$ cat config.mk
export PLATFORM = ihp-sg13g2
export DESIGN_NAME = vga_output_stage
export DESIGN_NICKNAME = d
export VERILOG_FILES = /design/src/rtl/vga_pkg.sv /design/src/rtl/vga_output_stage_pixel_tick_gen.sv /design/src/rtl/vga_output_stage.sv
export SDC_FILE = /design/constraint.sdc
export NUM_CORES = 1
export LEC_CHECK = 0
export BUFFER_PORTS_ARGS = -buffer_cell sg13g2_buf_2
export CORE_UTILIZATION = 40
export CTS_CLUSTER_DIAMETER = 200
export DETAILED_ROUTE_END_ITERATION = 16
export HOLD_SLACK_MARGIN = 0.02
export PLACE_DENSITY = 0.72
export SLEW_MARGIN = 20
export SYNTH_ARGS = -nofsm -noshare
export SYNTH_HDL_FRONTEND = slang
export SYNTH_SLANG_ARGS = --single-unit
export TNS_END_PERCENT = 5
$ cat constraint.sdc
create_clock -name clk -period 2.3 [get_ports clk]
set_input_delay 0.115 -clock clk [delete_from_list [all_inputs] [get_ports clk]]
set_output_delay 0.115 -clock clk [all_outputs]
set_load 0.02 [all_outputs]
$ cat src/rtl/vga_pkg.sv
// Shared VGA timing defaults, coordinate type and the line/frame total helpers
// used by the output stage.
package vga_pkg;

    localparam int COORD_W = 10;
    typedef logic [COORD_W-1:0] coord_t;

    localparam int DEF_CLK_DIV  = 2;
    localparam int DEF_H_ACTIVE = 640;
    localparam int DEF_H_FP     = 16;
    localparam int DEF_H_SYNC   = 96;
    localparam int DEF_H_BP     = 48;
    localparam int DEF_V_ACTIVE = 480;
    localparam int DEF_V_FP     = 10;
    localparam int DEF_V_SYNC   = 2;
    localparam int DEF_V_BP     = 33;

    function automatic int h_total(input int active, input int fp, input int sync, input int bp);
        return active + fp + sync + bp;
    endfunction

    function automatic int v_total(input int active, input int fp, input int sync, input int bp);
        return active + fp + sync + bp;
    endfunction

endpackage

$ cat src/rtl/vga_output_stage_pixel_tick_gen.sv
// Pixel-rate clock enable: one-cycle tick every CLK_DIV system clocks.
module pixel_tick_gen
    import vga_pkg::*;
#(
    parameter int CLK_DIV = DEF_CLK_DIV
) (
    input  logic clk,
    input  logic reset,
    output logic tick
);

    localparam int DIV_W = (CLK_DIV > 1) ? $clog2(CLK_DIV) : 1;

    logic [DIV_W-1:0] div;

    // With CLK_DIV=1 the divider is pinned at zero, so tick stays high.
    assign tick = (div == DIV_W'(CLK_DIV - 1));

    always_ff @(posedge clk) begin
        if (reset) begin
            div <= '0;
        end else if (tick) begin
            div <= '0;
        end else begin
            div <= div + 1'b1;
        end
    end

endmodule

$ cat src/rtl/vga_output_stage.sv
// VGA raster timing and pin drive: counters advance on the pixel tick, while the
// colour/sync pin registers update every system clock one clk behind the counters.
module vga_output_stage
    import vga_pkg::*;
#(
    parameter int CLK_DIV  = DEF_CLK_DIV,
    parameter int H_ACTIVE = DEF_H_ACTIVE,
    parameter int H_FP     = DEF_H_FP,
    parameter int H_SYNC   = DEF_H_SYNC,
    parameter int H_BP     = DEF_H_BP,
    parameter int V_ACTIVE = DEF_V_ACTIVE,
    parameter int V_FP     = DEF_V_FP,
    parameter int V_SYNC   = DEF_V_SYNC,
    parameter int V_BP     = DEF_V_BP
) (
    input  logic               clk,
    input  logic               reset,
    input  logic [3:0]         red_in,
    input  logic [3:0]         green_in,
    input  logic [3:0]         blue_in,
    output logic [3:0]         vga_r,
    output logic [3:0]         vga_g,
    output logic [3:0]         vga_b,
    output logic               hsync,
    output logic               vsync,
    output logic [COORD_W-1:0] x,
    output logic [COORD_W-1:0] y,
    output logic               active,
    output logic               frame_start
);

    localparam int H_TOTAL = h_total(H_ACTIVE, H_FP, H_SYNC, H_BP);
    localparam int V_TOTAL = v_total(V_ACTIVE, V_FP, V_SYNC, V_BP);

    localparam coord_t H_LAST     = coord_t'(H_TOTAL - 1);
    localparam coord_t V_LAST     = coord_t'(V_TOTAL - 1);
    localparam coord_t H_VIS      = coord_t'(H_ACTIVE);
    localparam coord_t V_VIS      = coord_t'(V_ACTIVE);
    localparam coord_t HS_FIRST   = coord_t'(H_ACTIVE + H_FP);
    localparam coord_t HS_LAST    = coord_t'(H_ACTIVE + H_FP + H_SYNC - 1);
    localparam coord_t VS_FIRST   = coord_t'(V_ACTIVE + V_FP);
    localparam coord_t VS_LAST    = coord_t'(V_ACTIVE + V_FP + V_SYNC - 1);

    logic   tick;
    coord_t hcount;
    coord_t vcount;
    logic   hsync_next;
    logic   vsync_next;
    logic   at_frame_end;

    pixel_tick_gen #(
        .CLK_DIV (CLK_DIV)
    ) u_tick_gen (
        .clk   (clk),
        .reset (reset),
        .tick  (tick)
    );

    always_ff @(posedge clk) begin
        if (reset) begin
            hcount <= '0;
            vcount <= '0;
        end else if (tick) begin
            if (hcount == H_LAST) begin
                hcount <= '0;
                vcount <= (vcount == V_LAST) ? '0 : vcount + 1'b1;
            end else begin
                hcount <= hcount + 1'b1;
            end
        end
    end

    assign x            = hcount;
    assign y            = vcount;
    assign active       = (hcount < H_VIS) && (vcount < V_VIS);
    assign hsync_next   = !((hcount >= HS_FIRST) && (hcount <= HS_LAST));
    assign vsync_next   = !((vcount >= VS_FIRST) && (vcount <= VS_LAST));
    assign at_frame_end = tick && (hcount == H_LAST) && (vcount == V_LAST);

    // Pins sample the current counters every clk, so they trail x/y/active by one clk.
    always_ff @(posedge clk) begin
        if (reset) begin
            vga_r       <= '0;
            vga_g       <= '0;
            vga_b       <= '0;
            hsync       <= 1'b1;
            vsync       <= 1'b1;
            frame_start <= 1'b0;
        end else begin
            vga_r       <= active ? red_in   : 4'h0;
            vga_g       <= active ? green_in : 4'h0;
            vga_b       <= active ? blue_in  : 4'h0;
            hsync       <= hsync_next;
            vsync       <= vsync_next;
            frame_start <= at_frame_end;
        end
    end

endmodule

==> impl_metrics.py, run 1 <==
metrics = {
    "outcome": {
        "status": "finished clean",
    },
    "worst_hold_path": {
        "hold_path_class": "input pin to flip-flop",
    },
    "worst_setup_path": {
        "reg2reg_from": "x[0]",
        "cp_data_arrival_time_ps": 1450,
        "critPathLaunchType": "flip-flop",
        "crit_chain": "and4_1 -> buf_1 -> nand3_1 -> nor3_1 -> mux2_1",
        "worst_path_max_delay_cell": "nand3_1",
        "startpoint": "x[0]",
        "worstSetupEndpointType": "flip-flop",
        "endpoint": "y[7]",
        "slowest_delay_ps": 250,
        "crit_required_ps": 2410,
        "r2r-end": "y[7]",
        "r2r_setup_slack_ps": 960,
        "critPathMaxFanout": 6,
        "r2r_cells": 5,
        "critPathKind": "flip-flop to flip-flop",
    },
    "detailed_routing": {
        "via_per_inst": 5.23,
        "final_antenna_net_count": 0,
        "wl_metal2_um": 3420,
        "wl_metal3_um": 2400,
        "route.detailed.drc": 0,
        "wl_per_cell_um": 20.8,
        "wl_um": 5890,
        "drt_iter0_drc": 88,
        "dr.pass1.iters": 4,
        "dr_wl_metal4_um": 71,
        "highest_layer": "Metal4",
        "via_count": 1481,
    },
    "power_and_ir_drop": {
        "power_density_nw_per_um2": 292,
        "ir_drop_mv": 3.00,
        "leakagePower_nw": 238,
    },
    "timing": {
        "setup-tns-final_ps": 0,
        "drv_fanout": 0,
        "hold_violations": 0,
        "min_period_over_period": 0.584,
        "fin_crit_ps": 1340,
        "slew_violations": 0,
        "max_slew.worst_pin.slew_ps": 268,
        "max_freq_mhz": 744,
        "setup_viol": 0,
        "final.setup_skew_ps": 7.54,
        "rsz0062_at_grt": "false",
        "slew_headroom": 0.893,
    },
    "cells_and_area": {
        "layout_commonest_cell": "buf_2",
        "final_cell_mix": "buf_2, dfrbpq_1, tiehi",
        "seqCellArea_um2": 1760,
        "multi_input_area_um2": 1280,
        "finalInstanceArea_um2": 4180,
        "nNetsFinal": 295,
        "drive_gt1_frac": 0.223,
        "nFillCells": 434,
        "syn_to_final_growth_pct": 32.5,
        "antennaDiodeCount": 0,
    },
    "grt": {
        "overflow": 0,
        "grt_pass1_vias": 1457,
        "grt_max_degree": 9,
        "antenna_found_initial": 0,
        "grt_use_total": 0.0549,
        "grt_pass1_wl_um": 9220,
    },
    "logic_synthesis": {
        "yosys.area.top_type": "dfrbpq_1",
        "synthTopCellsByArea": "dfrbpq_1, and2_1, nor2_1, nand3_1, nor3_1",
        "synth_area_um2": 3150,
        "seq_area_frac_synth": 0.560,
        "postSynthCellCount": 173,
        "syn_area_per_cell_um2": 18.2,
        "synth_top_area_share": 0.560,
        "synth_ff_type": "dfrbpq_1",
        "yosys_warnings": 1,
        "synth_cell_types": 29,
        "ys_ff_latch": 36,
    },
    "clocking": {
        "htreeDepth": 3,
        "numCtsBuffers": 9,
        "path_clk_slew_ps": 40,
        "post_cts_resized": 0,
        "cts_tree": "built",
        "cts_sinks": 36,
        "cts_root_buf": "buf_4",
        "worstSkewPairLatency_ps": 230,
        "clockBufferDepth": 2,
    },
    "placed_design": {
        "dp_hpwl_um": 4340,
        "placed_area_um2": 3840,
        "globalplace.congestion": 0.491,
        "portBuffers": 49,
    },
    "floorplan": {
        "dieArea_um2": 15300,
        "core_area_um2": 7680,
        "num_rows": 23,
        "taps": 0,
        "ios": 50,
        "initial_core_util": 0.410,
        "fp.dieW_um": 124,
        "die_h_um": 124,
    },
    "job": {
        "drv_cap": 0,
    },
}
-- worst min-delay path by stage --
stage | startpoint | end | slack, ps | cells past startpoint
floorplan | blue_in[0] | vga_b[0] | 200 | 1
global placement | red_in[1] | vga_r[1] | 270 | 2
detailed placement | red_in[3] | vga_r[3] | 270 | 2
CTS | blue_in[0] | vga_b[0] | 20 | 2
global route | red_in[1] | vga_r[1] | 10 | 2
finish | red_in[1] | vga_r[1] | 40 | 2
-- power breakdown --
group	internal, mW	switching (mW)
sequential	0.855	0.00521
combinational	0.0298	0.0302
clock	0.148	0.151
total	1.03	0.187
-- worst max-delay path, delay by kind of cell (launching register included) --
kind                   cells  cell delay, ps
DFF                        1             240
muxes                      1             190
buffers and inverters      1             140
and+or+nand+nor            3             660
-- through the flow --
stage / std cells / setup slack [ps] / power (mW) / hold slack, ps / util
final: 283 / 957 / 1.22 / 37.3 / 0.544
after global routing: 283 / 840 / 1.26 / 12.6 / 0.544
after CTS: 272 / 958 / 1.21 / 24.0 / 0.521
after detailed placement: 259 / 969 / 0.918 / 266 / 0.501
after global placement: 259 / 1010 / 0.917 / 265 / 0.501
after floorplan: 208 / 1120 / 0.897 / 202 / -
-- routing by layer --
layer / global-route usage / vias up
Metal2: 0.153 / 651
Metal5: 0 / -
Metal1: - / 813
Metal3: 0.0771 / 17
Metal4: 0 / 0
-- timing repair --
| item | CTS | global route |
|---|---|---|
| endpoints found under the hold margin | 0 | 11 |
| hold buffers | 0 | 11 |
| endpoints found under the setup margin | 0 | 0 |
| setup buffers | 0 | 0 |
-- cells in the mapped netlist, types with 5 or more instances --
library cell,number
and3_1,5
o21ai_1,7
inv_1,7
nor2b_1,6
dfrbpq_1,36
nor3_1,10
nand4_1,7
nand2_1,6
nand3_1,10
and2_1,14
nor2_1,16
a21oi_1,6
xnor2_1,6
-- cell type report --
class,count,area share
clock buffer,9,0.0313
clock inverter,4,0.00521
inverter,7,0.00912
multi-input combinational,123,0.306
sequential,36,0.422
tie,36,0.0626
timing repair buffer,68,0.163
-- cells by family (layout without fill, tap and decap cells) --
group	count (synthesis)	count (layout)	synth area share
simple gates	94	94	0.290
compound gates	16	16	0.0512
other cells	1	36	0.00230
flops	36	36	0.560
mux	4	4	0.0230
buf+inv	13	88	0.0322
xor+xnor	9	9	0.0415
-- state kept, by name, summed over array words and instances (netlist names) --
| signal | cells |
|---|---|
| x | 10 |
| y | 10 |
| hsync | 1 |
| vsync | 1 |
| vga_r | 4 |
| vga_b | 4 |
| vga_g | 4 |
| frame_start | 1 |
| u_tick_gen.tick | 1 |
No activity file was read; power rests on OpenSTA's default activity.
==> inputs of run 2 (changes only) <==
clock period = 1.25 ns   (was 2.3 ns; I/O delays follow)
==> impl_metrics.py, run 2 (synthesized netlist as in run 1, its figures left out) <==
metrics = {
    "outcome": {
        "status": "finished clean",
    },
    "grt": {
        "grt_pass1_wl_um": 9680,
        "grt_use_total": 0.0578,
        "antenna_found_initial": 0,
        "grt_pass1_vias": 1464,
        "grt_max_degree": 9,
        "overflow": 0,
    },
    "worst_setup_path": {
        "worstSetupEndpointType": "flip-flop",
        "critPathMaxFanout": 6,
        "startpoint": "x[2]",
        "reg2reg_from": "x[2]",
        "crit_required_ps": 1320,
        "critPathLaunchType": "flip-flop",
        "cp_data_arrival_time_ps": 1210,
        "worst_path_max_delay_cell": "and4_2",
        "slowest_delay_ps": 240,
        "crit_chain": "and4_2 -> buf_1 -> and3_1 -> a21oi_1 -> nor4_1",
        "critPathKind": "flip-flop to flip-flop",
        "cp_top_family": "simple AND/OR/NAND/NOR gates",
        "cp.buffers_inverters": 1,
    },
    "floorplan": {
        "initial_core_util": 0.410,
        "core_area_um2": 7680,
        "ios": 50,
        "taps": 0,
        "die_h_um": 124,
        "dieArea_um2": 15300,
        "fp.dieW_um": 124,
        "num_rows": 23,
    },
    "clocking": {
        "cts_tree": "built",
        "worstSkewPairLatency_ps": 220,
        "cts_setup_buffers": 0,
        "path_clk_slew_ps": 40,
        "htreeDepth": 3,
        "numCtsBuffers": 9,
        "cts_root_buf": "buf_4",
        "clockBufferDepth": 2,
        "cts_sinks": 36,
    },
    "worst_hold_path": {
        "hold_path_class": "flip-flop to flip-flop",
        "worstHoldStart": "u_tick_gen.tick",
    },
    "detailed_routing": {
        "wl_um": 6100,
        "dr.pass1.iters": 4,
        "route.detailed.drc": 0,
        "wl_per_cell_um": 20.6,
        "via_count": 1489,
        "final_antenna_net_count": 0,
        "via_per_inst": 5.03,
        "drt_iter0_drc": 111,
    },
    "timing": {
        "setup-tns-final_ps": 0,
        "setup_viol": 0,
        "max_freq_mhz": 877,
        "min_period_over_period": 0.912,
        "hold_violations": 0,
        "rsz0062_at_grt": "false",
        "slew_violations": 0,
        "fin_crit_ps": 1140,
        "max_slew.worst_pin.slew_ps": 240,
        "slew_headroom": 0.904,
        "final.setup_skew_ps": 4.64,
        "drv_fanout": 0,
    },
    "placed_design": {
        "portBuffers": 49,
        "placed_area_um2": 3930,
        "globalplace.congestion": 0.486,
        "dp_hpwl_um": 4550,
    },
    "cells_and_area": {
        "layout_commonest_cell": "buf_2",
        "antennaDiodeCount": 0,
        "drive_gt1_frac": 0.223,
        "nNetsFinal": 308,
        "finalInstanceArea_um2": 4300,
        "fin_util": 0.560,
        "syn_to_final_growth_pct": 36.4,
        "final_cell_mix": "buf_2, tiehi, dfrbpq_1",
    },
    "power_and_ir_drop": {
        "power_density_nw_per_um2": 522,
        "ir_drop_mv": 2.60,
        "leakagePower_nw": 230,
    },
    "job": {
        "drv_cap": 0,
    },
}
## run 2: stage by stage
step / hold WS [ps] / instances / total power, mW / worst slack, ps
6_report: 297 / 296 / 2.24 / 110
5_1_grt: 322 / 296 / 2.33 / 8.20
4_1_cts: 339 / 296 / 2.26 / 76.6
3_5_place_dp: 213 / 270 / 1.69 / 90.6
3_3_place_gp: 213 / 270 / 1.69 / 140
2_1_floorplan: 149 / 208 / 1.65 / 70.4
## run 2: area by class of cell
type,count,area [um2]
Fill cell,445,3380
Clock inverter,4,21.8
Multi-Input combinational cell,123,1280
Tie cell,36,261
Sequential cell,36,1770
Inverter,7,38.1
Clock buffer,9,131
Timing Repair Buffer,81,802
## run 2: layer usage
layer | track usage | part of all wire | vias up | wire length, um
Metal5 | 0 | 0 | - | 0
Metal4 | 0 | 0.018 | 0 | 112
Metal3 | 0.0810 | 0.40 | 27 | 2440
Metal2 | 0.161 | 0.58 | 620 | 3550
Metal1 | - | - | 842 | -
## run 2: path summary, 6_finish.rpt
kind / to / slack [ps] / cells after the start
setup / recovery: y[9] / 110 / 5
hold / removal: u_tick_gen.tick / 300 / 1
setup reg to reg: y[9] / 110 / 5
hold reg to reg: u_tick_gen.tick / 300 / 1
## run 2: what timing repair did
item,CTS,global route
hold buffers,13,0
hold endpoints to repair,13,0
setup endpoints to repair,0,3
resized for setup,0,2
## run 2: power by group
part	switching, mW	internal, mW
Sequential	0.00667	1.57
Clock	0.268	0.273
Combinational	0.0604	0.0604
Total	0.335	1.91
## run 2: worst register-to-register path, stage by stage, from the launching register on
cell and delay (ps):
dfrbpq_1 220, and4_2 240, buf_1 120, and3_1 170, a21oi_1 80, nor4_1 150
==> inputs of run 3 (changes only) <==
ABC_AREA = 1   (was unset)
PLACE_DENSITY = 0.73   (was 0.72)
==> impl_metrics.py, run 3 <==
metrics = {
    "logic_synthesis": {
        "seq_area_frac_synth": 0.598,
        "synth_area_um2": 2950,
        "synth_ff_type": "dfrbpq_1",
        "synth_cell_types": 20,
        "synth_common_cells": "dfrbpq_1, nor2_1, nand2_1",
        "postSynthCellCount": 182,
        "synthTopCellsByArea": "dfrbpq_1, nor2_1, nand2_1, nor2b_1, inv_1",
        "yosys_warnings": 1,
        "yosys.area.top_type": "dfrbpq_1",
        "yosysMostFrequentCell": "dfrbpq_1",
        "synth_top_area_share": 0.598,
        "ys_ff_latch": 36,
        "syn_area_per_cell_um2": 16.2,
    },
    "cells_and_area": {
        "multi_input_area_um2": 1040,
        "syn_to_final_growth_pct": 37.1,
        "final_cell_mix": "buf_2, dfrbpq_1, tiehi",
        "layout_commonest_cell": "buf_2",
        "nFillCells": 408,
        "finalInstanceArea_um2": 4040,
        "antennaDiodeCount": 0,
        "seqCellArea_um2": 1760,
        "drive_gt1_frac": 0.223,
        "nNetsFinal": 308,
    },
    "worst_setup_path": {
        "r2r-end": "y[6]",
        "r2r_cells": 7,
        "worstSetupEndpointType": "flip-flop",
        "cp_top_family": "simple AND/OR/NAND/NOR gates",
        "critPathMaxFanout": 5,
        "crit_required_ps": 1350,
        "critPathLaunchType": "flip-flop",
        "cp.buffers_inverters": 1,
        "slowest_delay_ps": 240,
        "reg2reg_from": "x[7]",
        "r2r_setup_slack_ps": 110,
        "worst_path_max_delay_cell": "nor3_1",
        "crit_chain": "inv_1 -> nand2_1 -> nor3_1 -> nand2_2 -> nor2_1 -> nand2_1 -> a21oi_1",
        "cp_data_arrival_time_ps": 1240,
        "path_common_cell": "nand2_1",
        "critPathKind": "flip-flop to flip-flop",
    },
    "job": {
        "drv_cap": 0,
    },
    "clocking": {
        "worstSkewPairLatency_ps": 230,
        "cts_setup_buffers": 0,
        "path_clk_slew_ps": 40,
        "clockBufferDepth": 2,
        "cts_root_buf": "buf_4",
        "cts_sinks": 36,
        "htreeDepth": 3,
        "post_cts_resized": 0,
        "cts_tree": "built",
        "numCtsBuffers": 9,
    },
    "floorplan": {
        "dieArea_um2": 14600,
        "initial_core_util": 0.415,
        "ios": 50,
        "die_h_um": 121,
        "fp.dieW_um": 121,
        "core_area_um2": 7110,
        "taps": 0,
        "num_rows": 22,
    },
    "grt": {
        "antenna_found_initial": 0,
        "overflow": 0,
        "grt_pass1_wl_um": 9200,
        "grt_max_degree": 9,
        "grt_pass1_vias": 1549,
        "grt_use_total": 0.0584,
    },
    "outcome": {
        "status": "finished clean",
    },
    "timing": {
        "setup-tns-final_ps": 0,
        "final.setup_skew_ps": 5.72,
        "min_period_over_period": 0.910,
        "setup_viol": 0,
        "hold_slack_ps": 327,
        "slew_violations": 0,
        "hold_violations": 0,
        "slew_headroom": 0.898,
        "drv_fanout": 0,
        "fin_crit_ps": 1140,
        "max_slew.worst_pin.slew_ps": 255,
        "max_freq_mhz": 879,
        "rsz0062_at_grt": "false",
    },
    "placed_design": {
        "portBuffers": 49,
        "dp_hpwl_um": 4410,
        "globalplace.congestion": 0.470,
        "placed_area_um2": 3680,
    },
    "power_and_ir_drop": {
        "power_density_nw_per_um2": 558,
        "leakagePower_nw": 207,
        "ir_drop_mv": 4.20,
    },
    "detailed_routing": {
        "wl_um": 5740,
        "dr.pass1.iters": 4,
        "wl_metal3_um": 2730,
        "wl_per_cell_um": 19.4,
        "wl_metal2_um": 2980,
        "via_per_inst": 4.73,
        "via_count": 1399,
        "dr_wl_metal4_um": 33,
        "route.detailed.drc": 0,
        "drt_iter0_drc": 80,
        "final_antenna_net_count": 0,
    },
    "worst_hold_path": {
        "worstHoldStart": "x[3]",
        "hold_path_class": "flip-flop to flip-flop",
        "holdPathStages": 2,
        "min_to": "x[3]",
    },
}
==> run 3: cell count changes in the layout (fill, tap and decap cells not counted), moves of 4 or more <==
| cell | change |
|---|---|
| nand2_1 | +18 |
| inv_1 | +15 |
| and2_1 | -14 |
| buf_1 | -12 |
| nor2_1 | +12 |
| nor2b_1 | +12 |
| nand4_1 | -6 |
| xnor2_1 | -5 |
| and3_1 | -4 |
| mux2_1 | -4 |
==> run 3: layout make-up <==
type / instances / area share
sequential: 36 / 0.436
clock buffer: 9 / 0.0323
inverter: 22 / 0.0296
multi-input combinational: 120 / 0.257
clock inverter: 4 / 0.00538
timing repair buffer: 69 / 0.175
tie: 36 / 0.0646
==> run 3: power breakdown <==
group          switching, mW  internal [mW]
registers            0.00647           1.57
clock network          0.282          0.273
logic                 0.0607         0.0611
total                  0.349           1.91
==> run 3: cells by family after synthesis <==
group,after synthesis,share of synthesized area
AOI/OAI and AO/OA,14,0.0431
xor gates and xnor gates,2,0.00984
buffers and inverters,25,0.0480
DFF,36,0.598
other,1,0.00246
and+or+nand+nor,104,0.299
==> run 3: worst max path at each step <==
stage / from / to / slack (ps) / depth (start not counted)
after CTS: x[8] / y[6] / 130 / 6
after floorplan: x[8] / vga_b[0] / 220 / 6
after detailed placement: x[8] / y[6] / 150 / 6
after global placement: x[0] / y[2] / 170 / 7
after global routing: x[1] / y[2] / 30 / 7
final: x[7] / y[6] / 110 / 7
==> run 3: worst register-to-register path, delay by kind of cell, from the launching register on <==
kind	cells	stage delay (ps)
AOI/OAI and AO/OA	1	80
buffers and inverters	1	80
DFF	1	210
and+or+nand+nor	5	640
==> run 3: stage by stage <==
step / cells / worst slack, ps / utilization / total power, mW
2_1_floorplan: 217 / 224 / - / 1.65
3_3_place_gp: 270 / 167 / 0.518 / 1.69
3_5_place_dp: 270 / 151 / 0.518 / 1.69
4_1_cts: 296 / 134 / 0.569 / 2.28
5_1_grt: 296 / 29.3 / 0.569 / 2.34
6_report: 296 / 113 / 0.569 / 2.26
==> run 3: timing repair <==
| action | CTS | global route |
|---|---|---|
| hold buffers | 13 | 0 |
| setup endpoints to repair | 0 | 0 |
| endpoints found under the hold margin | 13 | 0 |
==> run 3: routing by layer <==
metal / track usage / share of wire / vias to the layer above
Metal5: 0 / 0 / -
Metal1: - / - / 795
Metal4: 0 / 0.0058 / 0
Metal3: 0.0974 / 0.48 / 6
Metal2: 0.141 / 0.52 / 598
